<file path="src/rtl/rr_decoder_arbiter.sv">
// Eight-way round-robin arbiter whose grant is the registered winner index decoded 3-to-8.
// Define ARB_HOLD_LIMIT_EN to enable a MAX_HOLD-cycle hold limit with forced rotation.
module rr_decoder_arbiter #(
    parameter int N_REQ = 8
`ifdef ARB_HOLD_LIMIT_EN
    ,
    parameter int MAX_HOLD = 4
`endif
) (
    input  logic             clk,
    input  logic             rst_n,
    input  logic [N_REQ-1:0] req,
    output logic [N_REQ-1:0] gnt,
    output logic [2:0]       gnt_idx,
    output logic             gnt_valid
);

    typedef enum logic {
        IDLE,
        GRANT
    } state_t;

    state_t           r_state;
    state_t           w_stateNext;
    logic [2:0]       r_ptr;
    logic [2:0]       w_ptrNext;
    logic [2:0]       r_gntIdx;
    logic [2:0]       w_idxNext;
    logic             r_gntValid;
    logic             w_validNext;
    logic [N_REQ-1:0] r_gnt;
    logic [2:0]       w_searchBase;
    logic [2:0]       w_winIdx;
    logic             w_winFound;
    logic             w_forceRelease;

    // A release searches from just past the current winner, so that winner ends up lowest priority.
    assign w_searchBase = (r_state == GRANT) ? r_gntIdx + 3'd1 : r_ptr;

    always_comb begin
        w_winFound = 1'b0;
        w_winIdx   = w_searchBase;
        for (int k = 0; k < 8; k++) begin
            if (!w_winFound && req[w_searchBase + 3'(k)]) begin
                w_winFound = 1'b1;
                w_winIdx   = w_searchBase + 3'(k);
            end
        end
    end

`ifdef ARB_HOLD_LIMIT_EN
    localparam logic [3:0] HOLD_LIMIT = 4'(MAX_HOLD);

    logic [3:0] r_hold;
    logic [3:0] w_holdNext;
    logic [3:0] w_holdInc;
    logic       w_othersPending;

    assign w_holdInc       = (r_hold == HOLD_LIMIT) ? r_hold : r_hold + 4'd1;
    assign w_othersPending = |(req & ~(N_REQ'(1) << r_gntIdx));
    assign w_forceRelease  = (r_state == GRANT) && (w_holdInc == HOLD_LIMIT) && w_othersPending;

    // The counter only keeps running while the same winner stays granted.
    assign w_holdNext = (r_state == GRANT && w_stateNext == GRANT && w_idxNext == r_gntIdx)
                        ? w_holdInc : 4'd0;

    always_ff @(posedge clk) begin
        if (!rst_n) begin
            r_hold <= 4'd0;
        end else begin
            r_hold <= w_holdNext;
        end
    end
`else
    assign w_forceRelease = 1'b0;
`endif

    always_comb begin
        w_stateNext = r_state;
        w_ptrNext   = r_ptr;
        w_idxNext   = r_gntIdx;
        w_validNext = r_gntValid;
        case (r_state)
            IDLE: begin
                if (w_winFound) begin
                    w_stateNext = GRANT;
                    w_idxNext   = w_winIdx;
                    w_validNext = 1'b1;
                end else begin
                    w_idxNext   = 3'd0;
                    w_validNext = 1'b0;
                end
            end
            GRANT: begin
                if (!req[r_gntIdx] || w_forceRelease) begin
                    w_ptrNext = r_gntIdx + 3'd1;
                    if (w_winFound) begin
                        w_stateNext = GRANT;
                        w_idxNext   = w_winIdx;
                        w_validNext = 1'b1;
                    end else begin
                        w_stateNext = IDLE;
                        w_idxNext   = 3'd0;
                        w_validNext = 1'b0;
                    end
                end
            end
            default: begin
                w_stateNext = IDLE;
                w_idxNext   = 3'd0;
                w_validNext = 1'b0;
            end
        endcase
    end

    // The decoded grant is registered alongside the index so the outputs can never disagree.
    always_ff @(posedge clk) begin
        if (!rst_n) begin
            r_state    <= IDLE;
            r_ptr      <= 3'd0;
            r_gntIdx   <= 3'd0;
            r_gntValid <= 1'b0;
            r_gnt      <= '0;
        end else begin
            r_state    <= w_stateNext;
            r_ptr      <= w_ptrNext;
            r_gntIdx   <= w_idxNext;
            r_gntValid <= w_validNext;
            r_gnt      <= w_validNext ? (N_REQ'(1) << w_idxNext) : '0;
        end
    end

    assign gnt       = r_gnt;
    assign gnt_idx   = r_gntIdx;
    assign gnt_valid = r_gntValid;

endmodule

</file>
<file path="config.mk">
export PLATFORM = asap7
export DESIGN_NAME = rr_decoder_arbiter
export DESIGN_NICKNAME = d
export VERILOG_FILES = /design/src/rtl/rr_decoder_arbiter.sv
export SDC_FILE = /design/constraint.sdc
export NUM_CORES = 1
export LEC_CHECK = 0
export ABC_CLOCK_PERIOD_IN_PS = 740
export BUFFER_PORTS_ARGS = -buffer_cell BUFx2_ASAP7_75t_R
export CORE_UTILIZATION = 35
export CORNER = WC
export CTS_CLUSTER_SIZE = 8
export DETAILED_ROUTE_END_ITERATION = 7
export SYNTH_ARGS = -nofsm -noshare
export SYNTH_HDL_FRONTEND = slang
export SYNTH_SLANG_ARGS = --single-unit
</file>
<file path="constraint.sdc">
# times in ps, capacitances in fF
create_clock -name clk -period 740 [get_ports clk]
set_clock_uncertainty 5 [all_clocks]
set_input_delay 148 -clock clk [delete_from_list [all_inputs] [get_ports clk]]
set_output_delay 148 -clock clk [all_outputs]
set_load 0.5 [all_outputs]
</file>
* Word level (Yosys, flattened, before mapping)
Cells that the tools add are included.
Cells by class: add/subtract/negate cells 8, $lt $le $gt $ge 9, shifts and indexed selects 1, muxes and demuxes 42, bitwise operators 2, reductions and logical operators 16
Operators by type and width (count):
- 3-bit by 4-bit less-than comparator with 1-bit output, second input constant | 9
- 3-bit two-way mux | 10
- 1-bit binary-select mux with 3-bit select | 9
- 1-bit two-way mux | 20
- 3-bit adder, second input constant | 4
- 1-bit by 3-bit left shift with 8-bit output, first input constant | 1
- 1-bit logical AND | 7
- 1-bit zero test | 7
- 3-bit by 1-bit adder with 3-bit output, second input constant | 2
- 3-bit by 2-bit adder with 3-bit output, second input constant | 2
- 3-bit one-hot mux with 2 select lines | 1
- 1-bit one-hot mux with 2 select lines | 2
- 2-bit AND reduction | 2
- 1-bit inverter | 2
Storage, ports and cells: register bits after elaboration 16, input port bits 10, output and inout bits 12, word-level logic and storage cells 83

* Logic depth before layout (Yosys ltp)
Gate-level depths: netlist of the first run.
depth after elaboration 30, mapped depth 14, depth with buffers taken out 10

* Worst setup path before layout of the first run
OpenSTA, ideal clock, no wires.
kind register to register, start register r_gntIdx[0] (netlist: gnt_idx[0]), end register r_gnt[3] (netlist: gnt[3]), setup time 29.3 ps, data arrival time 729.2 ps, data required time 705.7 ps, path slack -23.5 ps, cell stages (with the launch flop) 15, path buffers 4, period minus slack after synthesis 763.5 ps, path through DFFHQNx1 BUFx12f XOR2x1 BUFx6f OAI21x1 BUFx6f OA211x2 OA211x2 OR4x1 OR4x1 BUFx6f OR3x1 NAND3x1 AO221x2 AND3x2
Between the ends: cells in the longest elaborated chain, start to end 30, elaborated cells between the ends (all ways) 64, classes of those cells add/sub (8); shift (1); mux (40); reduce/logical (15)
Ends and longest elaborated chain:
- start, declared | RTL line 27 | logic [2:0] r_gntIdx;
- start signal, assigned | RTL line 127 | r_gntIdx <= w_idxNext;
- parallel branches: the longest is 30 deep, another holds 3-bit by 1-bit adder with 3-bit output
- end signal, assigned | RTL line 129 | r_gnt <= w_validNext ? (N_REQ'(1) << w_idxNext) : '0;
- end, declared | RTL line 31 | logic [N_REQ-1:0] r_gnt;
Parallel ways; which one is timed is not known. The select of a mux whose other input is x is not followed. A chain may end at the register's enable or synchronous reset.

* Final worst setup path of the first run
Ends and elaborated chain as after synthesis.

==> results of run 1 <==
-- kinds of logic after synthesis --
group | Yosys count | share of synthesized area
AO/OA/AOI/OAI | 92 | 0.4303
AND/OR/NAND/NOR | 94 | 0.3127
flip-flops | 16 | 0.1622
buffers and inverters | 35 | 0.08870
XOR/XNOR | 1 | 0.006082
-- layout make-up --
cell class | count | area share
clock buffer | 4 | 0.008569
inverter | 18 | 0.02049
multi-input combinational | 188 | 0.5637
sequential | 16 | 0.1192
tap | 66 | 0.04918
timing repair buffer | 117 | 0.2388
-- metal layers --
layer  part of all wire  wire (um)
M4                0.076         54
M7                    0          0
M5                0.017         12
M2                 0.40        280
M6                    0          0
M3                 0.51        358
-- worst min path at each step --
| stage | start | endpoint | slack [ps] |
|---|---|---|---|
| global placement | r_ptr[0] | r_ptr[0] | 133 |
| global route | rst_n | r_state | 120 |
| finish | rst_n | r_state | 119 |
| floorplan | gnt_valid | gnt_valid | 127 |
| CTS | rst_n | r_state | 119 |
| detailed placement | r_ptr[0] | r_ptr[0] | 136 |
-- registers in the layout, indices dropped and copies added (netlist names) --
register   cells
gnt            8
gnt_idx        3
r_ptr          3
r_state        1
gnt_valid      1
-- repair_timing --
item / 4_1_cts / 5_1_grt
gates cloned: 2 / 0
setup endpoints to repair: 10 / 10
gates resized for setup: 13 / 3
setup buffers: 13 / 1
pin swaps: 14 / 15
-- power breakdown --
group | internal [uW] | switching (uW)
sequential | 32.2 | 3.70
combinational | 122 | 107
clock | 5.16 | 6.18
total | 159 | 117
-- through the flow --
stage          hold WS, ps  worst slack, ps  instances  power, uW  area, um^2
2_1_floorplan        127.4           -4.113        238      196.6       28.75
3_3_place_gp         133.4           -21.83        389      251.0       36.92
3_5_place_dp         136.2           -28.24        389      251.8       36.92
4_1_cts              118.6           -14.16        408      274.4       38.97
5_1_grt              119.8           -32.68        409      288.2       39.13
6_report             118.8           -18.47        409      276.8       39.13
-- Yosys cell counts (all sizes together) --
cell type | count | share of area
OR3 | 12 | 0.036
AND5 | 2 | 0.0081
OA33 | 2 | 0.010
OA22 | 2 | 0.010
OR5 | 2 | 0.0081
OR2 | 12 | 0.036
BUF | 17 | 0.061
AO21 | 7 | 0.021
DFFHQN | 16 | 0.16
AO32 | 1 | 0.0041
XOR2 | 1 | 0.0061
AND2 | 16 | 0.051
AOI21 | 3 | 0.012
AOI211 | 2 | 0.012
NOR2 | 13 | 0.044
OA21 | 13 | 0.046
OAI21 | 6 | 0.024
INV | 18 | 0.028
OR4 | 5 | 0.018
AND3 | 13 | 0.042
AO22 | 3 | 0.014
AOI22 | 1 | 0.0051
OA211 | 27 | 0.11
AO31 | 1 | 0.0081
NAND3 | 1 | 0.0056
AOI221 | 2 | 0.014
AO211 | 9 | 0.073
AO221 | 13 | 0.066
NAND2 | 15 | 0.048
NOR3 | 3 | 0.017
==> impl_metrics.json, run 1 <==
{
  "status": "finished, violations left",
  "violations": "negative setup slack",
  "avgSynthCellArea_um2": 0.1209,
  "first_global_vias": 2554,
  "die_y_um": 11.07,
  "grt_busiest_layer": "M2",
  "yosys_register_bits": 16,
  "grt_start_max_net_pins": 11,
  "ios": 22,
  "cp_slowest_stage_delay_ps": 111,
  "ant_nets": 0,
  "io_buffers": 21,
  "worstReg2RegEnd": "gnt[3]",
  "nets": 354,
  "syn_to_final_growth_pct": 36.04,
  "globalplace.congestion": 0.5642,
  "cts_buffers": 3,
  "path_depth": 11,
  "max-clock-path-buffers": 2,
  "core_area_um2": 80.35,
  "final-setup-viol-count": 10,
  "fp.dieW_um": 11.07,
  "grt_pass1_wl_um": 1169,
  "drt_first_pass_iters": 4,
  "cts_root_buf": "BUFx2",
  "finalHoldViolations": 0,
  "timing.setup.tns_ps": -123.0,
  "cts_hold_buf": 0,
  "slowest_stage": "DFFHQNx1",
  "use_m3": 0.1532,
  "tightest_slew_ps": 111.1,
  "synthesis.nets": 248,
  "rsz0062_at_grt": "true",
  "final_util": 0.4870,
  "crit_path_frequent_cell": "OA211x2",
  "routedWlPerCell_um": 1.729,
  "regToRegSetupSlack_ps": -18,
  "fin_crit_ps": 758.5,
  "vias": 2772,
  "rr_worst_depth": 11,
  "seq_area_frac_synth": 0.1622,
  "diodes": 0,
  "startpoint": "gnt_idx[0]",
  "fin_ws_ps": -18.47,
  "multiInputGateArea_um2": 22.06,
  "h-tree-depth": 1,
  "grt.total_usage": 0.07190,
  "maxCapViolations": 0,
  "clock_sinks": 16,
  "drive_gt1_frac": 0.6239,
  "ys_types": 39,
  "hpwlAfterDp_um": 573.6,
  "worstHoldPathCells": 2,
  "wl_um": 707,
  "syn_inst": 238,
  "timing.rr.start": "gnt_idx[0]",
  "design.die.area_um2": 122.4,
  "via_per_inst": 6.778,
  "cp_max_fo": 7,
  "crit_buf_inv": 1,
  "gr-usage-m2": 0.1672,
  "synth_area_um2": 28.77,
  "finalCritPeriodShare": 1.025,
  "start_kind": "flip-flop",
  "worstSetupEndpointType": "flip-flop",
  "arrival_ps": 798,
  "path_cells": "XOR2x1 > BUFx6f > OA21x2 > OA211x2 > OA211x2 > AO221x1 > OR4x1 > OR3x1 > NAND3x1 > AO221x2 > AND3x2",
  "seq_area_um2": 4.666,
  "cts_tree": "done",
  "overflow": 0,
  "p_leak_uw": 0.4737,
  "hp-class": "in2reg",
  "p_per_area_nw_per_um2": 7073,
  "drc": 0,
  "drtIter0Drc": 76,
  "rows": 33,
  "cp-endpoint": "gnt[3]",
  "start_util": 0.3580,
  "final_cell_mix": "BUFx2 (92), OA211x2 (27), BUFx3 (21)",
  "slew_headroom": 0.6527,
  "clk_pin_slew_worst_paths_ps": 44,
  "use_m4": 0.01413,
  "max-vdd-ir-drop_mv": 1.935,
  "required_ps": 779,
  "yosys_warnings": 1,
  "clk_latency_ps": 64,
  "final_common_cell": "BUFx2",
  "slew_violations": 0,
  "nFillCells": 434,
  "path_class": "reg2reg",
  "max_freq_mhz": 1318,
  "crit_family": "compound AO/OA/AOI/OAI gates"
}
No activity file was read; power rests on OpenSTA's default activity.
==> inputs of run 2 (changes only) <==
--- a/config.mk
+++ b/config.mk
@@ -5,12 +5,15 @@
 export SDC_FILE = /design/constraint.sdc
 export NUM_CORES = 1
 export LEC_CHECK = 0
+export ABC_AREA = 1
 export ABC_CLOCK_PERIOD_IN_PS = 740
 export BUFFER_PORTS_ARGS = -buffer_cell BUFx2_ASAP7_75t_R
+export CORE_ASPECT_RATIO = 1.1
 export CORE_UTILIZATION = 35
 export CORNER = WC
 export CTS_CLUSTER_SIZE = 8
 export DETAILED_ROUTE_END_ITERATION = 7
+export REMOVE_ABC_BUFFERS = 1
 export SYNTH_ARGS = -nofsm -noshare
 export SYNTH_HDL_FRONTEND = slang
 export SYNTH_SLANG_ARGS = --single-unit
==> impl_metrics.json, run 2 <==
{
  "maxCapViolations": 0,
  "use_m4": 0.01473,
  "first_global_vias": 1973,
  "required_ps": 780,
  "regToRegSetupSlack_ps": 28,
  "drt_first_pass_iters": 3,
  "path_class": "reg2reg",
  "worstReg2RegEnd": "gnt[0]",
  "slew_headroom": 0.6309,
  "max-vdd-ir-drop_mv": 1.502,
  "p_leak_uw": 0.3821,
  "ys_types": 31,
  "arrival_ps": 752,
  "avgSynthCellArea_um2": 0.1148,
  "use_m3": 0.1202,
  "io_buffers": 21,
  "ys.flop_type": "DFFHQNx1",
  "final-setup-viol-count": 0,
  "cp-endpoint": "gnt[0]",
  "design.die.area_um2": 123.1,
  "routedWlPerCell_um": 1.409,
  "rr_worst_depth": 18,
  "cts_hold_buf": 0,
  "nets": 315,
  "tightest_slew_ps": 118.1,
  "p_per_area_nw_per_um2": 7662,
  "slew_violations": 0,
  "final_common_cell": "BUFx2",
  "clk_pin_slew_worst_paths_ps": 47,
  "max-clock-path-buffers": 2,
  "hpwlAfterDp_um": 451,
  "cts_root_buf": "BUFx2",
  "drive_gt1_frac": 0.3651,
  "diodes": 0,
  "timing.setup.tns_ps": 0,
  "yosys_register_bits": 16,
  "post-synth-top-count-cell": "NAND2x1",
  "cp_slowest_stage_delay_ps": 106,
  "fin_ws_ps": 27.55,
  "yosys_warnings": 1,
  "largest_register_ffs": 8,
  "via_per_inst": 5.594,
  "grt_pass1_wl_um": 881,
  "clk_latency_ps": 66,
  "grt.total_usage": 0.05418,
  "drtIter0Drc": 48,
  "die_y_um": 11.54,
  "hp-class": "reg2reg",
  "max_freq_mhz": 1404,
  "holdWs_ps": 72.22,
  "ant_nets": 0,
  "slowest_stage": "DFFHQNx1",
  "grt_start_max_net_pins": 16,
  "startpoint": "gnt_idx[1]",
  "place_worst_setup_slack_ps": -1.577,
  "nFillCells": 418,
  "fin_crit_ps": 712.5,
  "cp_max_fo": 6,
  "syn_inst": 252,
  "start_util": 0.3543,
  "netlist.area_leader.share": 0.1613,
  "fp.dieW_um": 10.67,
  "synthTopCellsByArea": "DFFHQNx1 (16%), OAI21x1 (13%), NAND2x1 (12%)",
  "crit_path_frequent_cell": "BUFx3",
  "overflow": 0,
  "synth_area_um2": 28.93,
  "syn_to_final_growth_pct": 21.77,
  "h-tree-depth": 1,
  "path_cells": "BUFx3 > XOR2x2 > OAI21x1 > BUFx3 > NAND3x1 > AOI21x1 > NOR2x1 > AOI21x1 > NAND3x2 > NOR2x2 > NAND2x2 > NOR2x2 > INVx4 > NAND2x2 > AND2x4 > OAI21x1 > BUFx3 > NOR3x1",
  "worstSetupEndpointType": "flip-flop",
  "grt_busiest_layer": "M3",
  "clock_sinks": 16,
  "seq_area_frac_synth": 0.1613,
  "gr-usage-m2": 0.1152,
  "rows": 35,
  "drc": 0,
  "async_flop_share": 0,
  "final_util": 0.4314,
  "start_kind": "flip-flop",
  "cts_tree": "done",
  "ios": 22,
  "finalHoldViolations": 0,
  "finalCritPeriodShare": 0.9628,
  "wl_um": 527,
  "vias": 2092,
  "synth_common_cells": "NAND2x1 (41), OAI21x1 (31), AOI21x1 (30), INVx1 (30), NOR2x1 (26)",
  "globalplace.congestion": 0.5296,
  "core_area_um2": 81.65,
  "synth_top_cell_by_area": "DFFHQNx1",
  "timing.rr.start": "gnt_idx[1]",
  "status": "complete, no violations",
  "final_cell_mix": "BUFx2 (44), NAND2x1 (36), OAI21x1 (31)",
  "power_uw": 269.9,
  "cts_buffers": 3
}
-- run 2: cell types whose count changed in the layout (fill, tap and decap cells not counted), moves of 10 or more --
cell	change
BUFx2	-48
AOI21x1	+27
OA211x2	-27
OAI21x1	+24
NAND2x1	+23
NOR2x1	+14
INVx1	+13
BUFx3	-12
OR3x1	-11
AO221x1	-10
NAND2x2	+10
-- run 2: worst max-delay path, delay by kind of cell, from the launching register on --
family	cells	cell delay (ps)
AO/OA/AOI/OAI	4	152
buffers and inverters	4	148
AND/OR/NAND/NOR	9	234
flip-flops	1	106
XOR/XNOR	1	41
-- run 2: how the worst min path moves through the flow --
stage               cells after the start        to  slack, ps     start
detailed placement                      1  r_ptr[1]         73  r_ptr[1]
global placement                        1  r_ptr[1]         72  r_ptr[1]
finish                                  1  r_ptr[1]         72  r_ptr[1]
CTS                                     1  r_ptr[1]         73  r_ptr[1]
global route                            1  r_ptr[1]         75  r_ptr[1]
floorplan                               1  r_ptr[1]         69  r_ptr[1]
-- run 2: kinds of logic after synthesis --
family	after synthesis	synth area share
and+or+nand+nor	108	0.3881
xor gates and xnor gates	10	0.05595
buffers and inverters	40	0.08720
AOI/OAI and AO/OA	78	0.3075
DFF	16	0.1613
-- run 2: power by group --
part	switching [uW]	internal [uW]	total, uW
registers	4.39	31.7	36.2
clock network	6.63	5.17	11.8
logic	130	91.4	222
total	141	128	270
-- run 2: layout make-up --
class                      count  area, um^2  share of cell area
timing repair buffer          54       4.418              0.1254
multi-input combinational    197       22.23              0.6312
sequential                    16       4.666              0.1325
tap                           70       2.041             0.05795
inverter                      33       1.531             0.04346
clock buffer                   4      0.3353            0.009520
-- run 2: metal layers --
metal / part of all wire / up-vias / wire [um]
M1: - / 918 / -
M2: 0.39 / 1115 / 204
M3: 0.54 / 55 / 287
M4: 0.057 / 4 / 30
M5: 0.0095 / 0 / 5
M6: 0 / 0 / 0
M7: 0 / - / 0
-- run 2: per-stage QoR --
step | area [um^2] | cells
2_1_floorplan | 27.94 | 245
3_3_place_gp | 32.76 | 352
3_5_place_dp | 32.76 | 352
4_1_cts | 33.64 | 363
5_1_grt | 35.23 | 374
6_report | 35.23 | 374
-- run 2: repair_timing --
| action | in CTS | in global routing |
|---|---|---|
| resized for setup | 2 | 15 |
| cloned | 0 | 1 |
| setup buffers | 7 | 10 |
| endpoints found under the setup margin | 2 | 10 |
| pin swaps | 2 | 13 |
==> inputs of run 3 (changes only) <==
--- a/config.mk
+++ b/config.mk
@@ -13,6 +13,8 @@
 export CORNER = WC
 export CTS_CLUSTER_SIZE = 8
 export DETAILED_ROUTE_END_ITERATION = 7
+export PLACE_DENSITY_LB_ADDON = 0.3
+export RECOVER_POWER = 100
 export REMOVE_ABC_BUFFERS = 1
 export SYNTH_ARGS = -nofsm -noshare
 export SYNTH_HDL_FRONTEND = slang
==> impl_metrics.json, run 3 (synthesis results as in run 2) <==
{
  "status": "complete, no violations",
  "clk_pin_slew_worst_paths_ps": 46,
  "wl_m4_um": 29,
  "worstSetupEndpointType": "flip-flop",
  "globalplace.congestion": 0.5331,
  "place_worst_setup_slack_ps": -13.90,
  "start_util": 0.3543,
  "timing.rr.start": "r_state",
  "largest_register_ffs": 8,
  "grt.total_usage": 0.05303,
  "vias": 2118,
  "fin_crit_ps": 710.3,
  "drt-m2-wl_um": 208,
  "arrival_ps": 749,
  "ant_nets": 0,
  "cts_buffers": 3,
  "nFillCells": 450,
  "drc": 0,
  "finalHoldViolations": 0,
  "start_kind": "flip-flop",
  "cp_slowest_stage_delay_ps": 120,
  "wl_um": 527,
  "design.die.area_um2": 123.1,
  "dp.cells": 351,
  "routedWlPerCell_um": 1.383,
  "fin_ws_ps": 29.74,
  "p_per_area_nw_per_um2": 7543,
  "h-tree-depth": 1,
  "ios": 22,
  "cts_root_buf": "BUFx2",
  "slowest_stage": "DFFHQNx2",
  "crit_family": "simple AND/OR/NAND/NOR gates",
  "final-setup-viol-count": 0,
  "max-clock-path-buffers": 2,
  "grt_start_max_net_pins": 18,
  "drive_gt1_frac": 0.4212,
  "crit_path_frequent_cell": "OAI21x1",
  "syn_to_final_growth_pct": 26.81,
  "crit_buf_inv": 4,
  "p_leak_uw": 0.4046,
  "io_buffers": 21,
  "rsz0062_at_grt": "false",
  "route.m3.wl_um": 285,
  "first_global_vias": 2052,
  "cts_tree": "done",
  "via_per_inst": 5.559,
  "grt_pass1_wl_um": 869,
  "drtIter0Drc": 31,
  "nets": 322,
  "maxCapViolations": 0,
  "max-vdd-ir-drop_mv": 1.529,
  "core_area_um2": 81.65,
  "slew_headroom": 0.6325,
  "clk_latency_ps": 66,
  "cp_max_fo": 16,
  "finalCritPeriodShare": 0.9598,
  "max_freq_mhz": 1408,
  "final_common_cell": "BUFx2",
  "tightest_slew_ps": 117.6,
  "worstHoldStart": "r_ptr[1]",
  "hpwlAfterDp_um": 442.2,
  "stdcell_count": 381,
  "path_cells": "BUFx2 > NAND2x1 > OAI21x1 > BUFx10 > NAND2x2 > XOR2x2 > OAI21x1 > AOI21x1 > NAND3x2 > NOR2x2 > NAND2x2 > NOR2x2 > INVx4 > NAND2x2 > OAI21x1 > OAI21x1 > BUFx2 > NOR3x1",
  "cts_hold_buf": 0,
  "slew_violations": 0,
  "die_y_um": 11.54,
  "fp.dieW_um": 10.67,
  "overflow": 0,
  "path_class": "reg2reg",
  "required_ps": 779,
  "rows": 35,
  "final_cell_mix": "BUFx2 (49), OAI21x1 (31), AOI21x1 (30)",
  "startpoint": "r_state",
  "clock_sinks": 16,
  "drt_first_pass_iters": 3,
  "diodes": 0,
  "hp-class": "reg2reg"
}
==> run 3: cell count changes in the layout (fill, tap and decap cells not counted), moves of 2 or more <==
cell / previous run / this run
NAND2x1: 36 / 28
INVx2: 1 / 3
INVx1: 30 / 28
NOR2x2: 5 / 7
BUFx6f: 3 / 5
BUFx2: 44 / 49
NOR2x1: 25 / 23
AND2x4: 2 / 4
NAND2x2: 12 / 20
AND2x2: 10 / 8
==> run 3: final timing paths <==
kind,cells after the start,slack [ps],end
worst min-delay path,1,77,r_ptr[1]
worst max register to register,18,30,gnt[0]
worst min register to register,1,77,r_ptr[1]
worst max-delay path,18,30,gnt[0]
==> run 3: where the power goes <==
part	switching, uW	internal (uW)
clock	6.43	5.16
sequential	3.40	31.8
combinational	135	94.9
==> run 3: worst reg2reg max path, stage by stage (launching register included) <==
cell      delay, ps
DFFHQNx2        120
BUFx2            45
NAND2x1          19
OAI21x1          23
BUFx10           46
NAND2x2          53
XOR2x2           60
OAI21x1          21
AOI21x1          27
NAND3x2          47
NOR2x2           28
NAND2x2          25
NOR2x2           29
INVx4            20
NAND2x2          16
OAI21x1          21
OAI21x1          23
BUFx2            39
NOR3x1           20
==> run 3: area by class of cell <==
| type | count | area (um^2) | share of cell area |
|---|---|---|---|
| inverters | 33 | 1.589 | 0.04332 |
| repair buffers | 61 | 5.103 | 0.1391 |
| flip-flops and latches | 16 | 4.680 | 0.1276 |
| multi-input cells | 197 | 22.93 | 0.6252 |
| well taps | 70 | 2.041 | 0.05564 |
| clock buffers | 4 | 0.3353 | 0.009141 |
==> run 3: routing by layer <==
layer  global-route usage  share of wire  up-vias
M3                 0.1140           0.54       46
M6                      0              0        0
M2                 0.1162           0.39     1133
M1                      -              -      931
M7                      0              0        -
M4                0.01841          0.055        8
M5               0.006707         0.0076        0
==> run 3: through the flow <==
step                setup TNS (ps)  hold WS [ps]  utilization  power [uW]  instance area, um^2
floorplan                   -550.6         69.49            -       209.5                27.94
global placement            -17.43         76.08       0.4016       240.7                32.79
detailed placement          -40.05         75.65       0.4016       241.5                32.79
CTS                              0         75.45       0.4177       261.3                34.10
global route                     0         80.70       0.4493       289.8                36.68
finish                           0         76.66       0.4493       276.7                36.68
==> run 3: timing repair <==
item                                    4_1_cts  5_1_grt
cloned                                        0        1
setup buffers                                10       16
gates resized for setup                       5       29
pin swaps                                     4       20
endpoints found under the setup margin        8       10
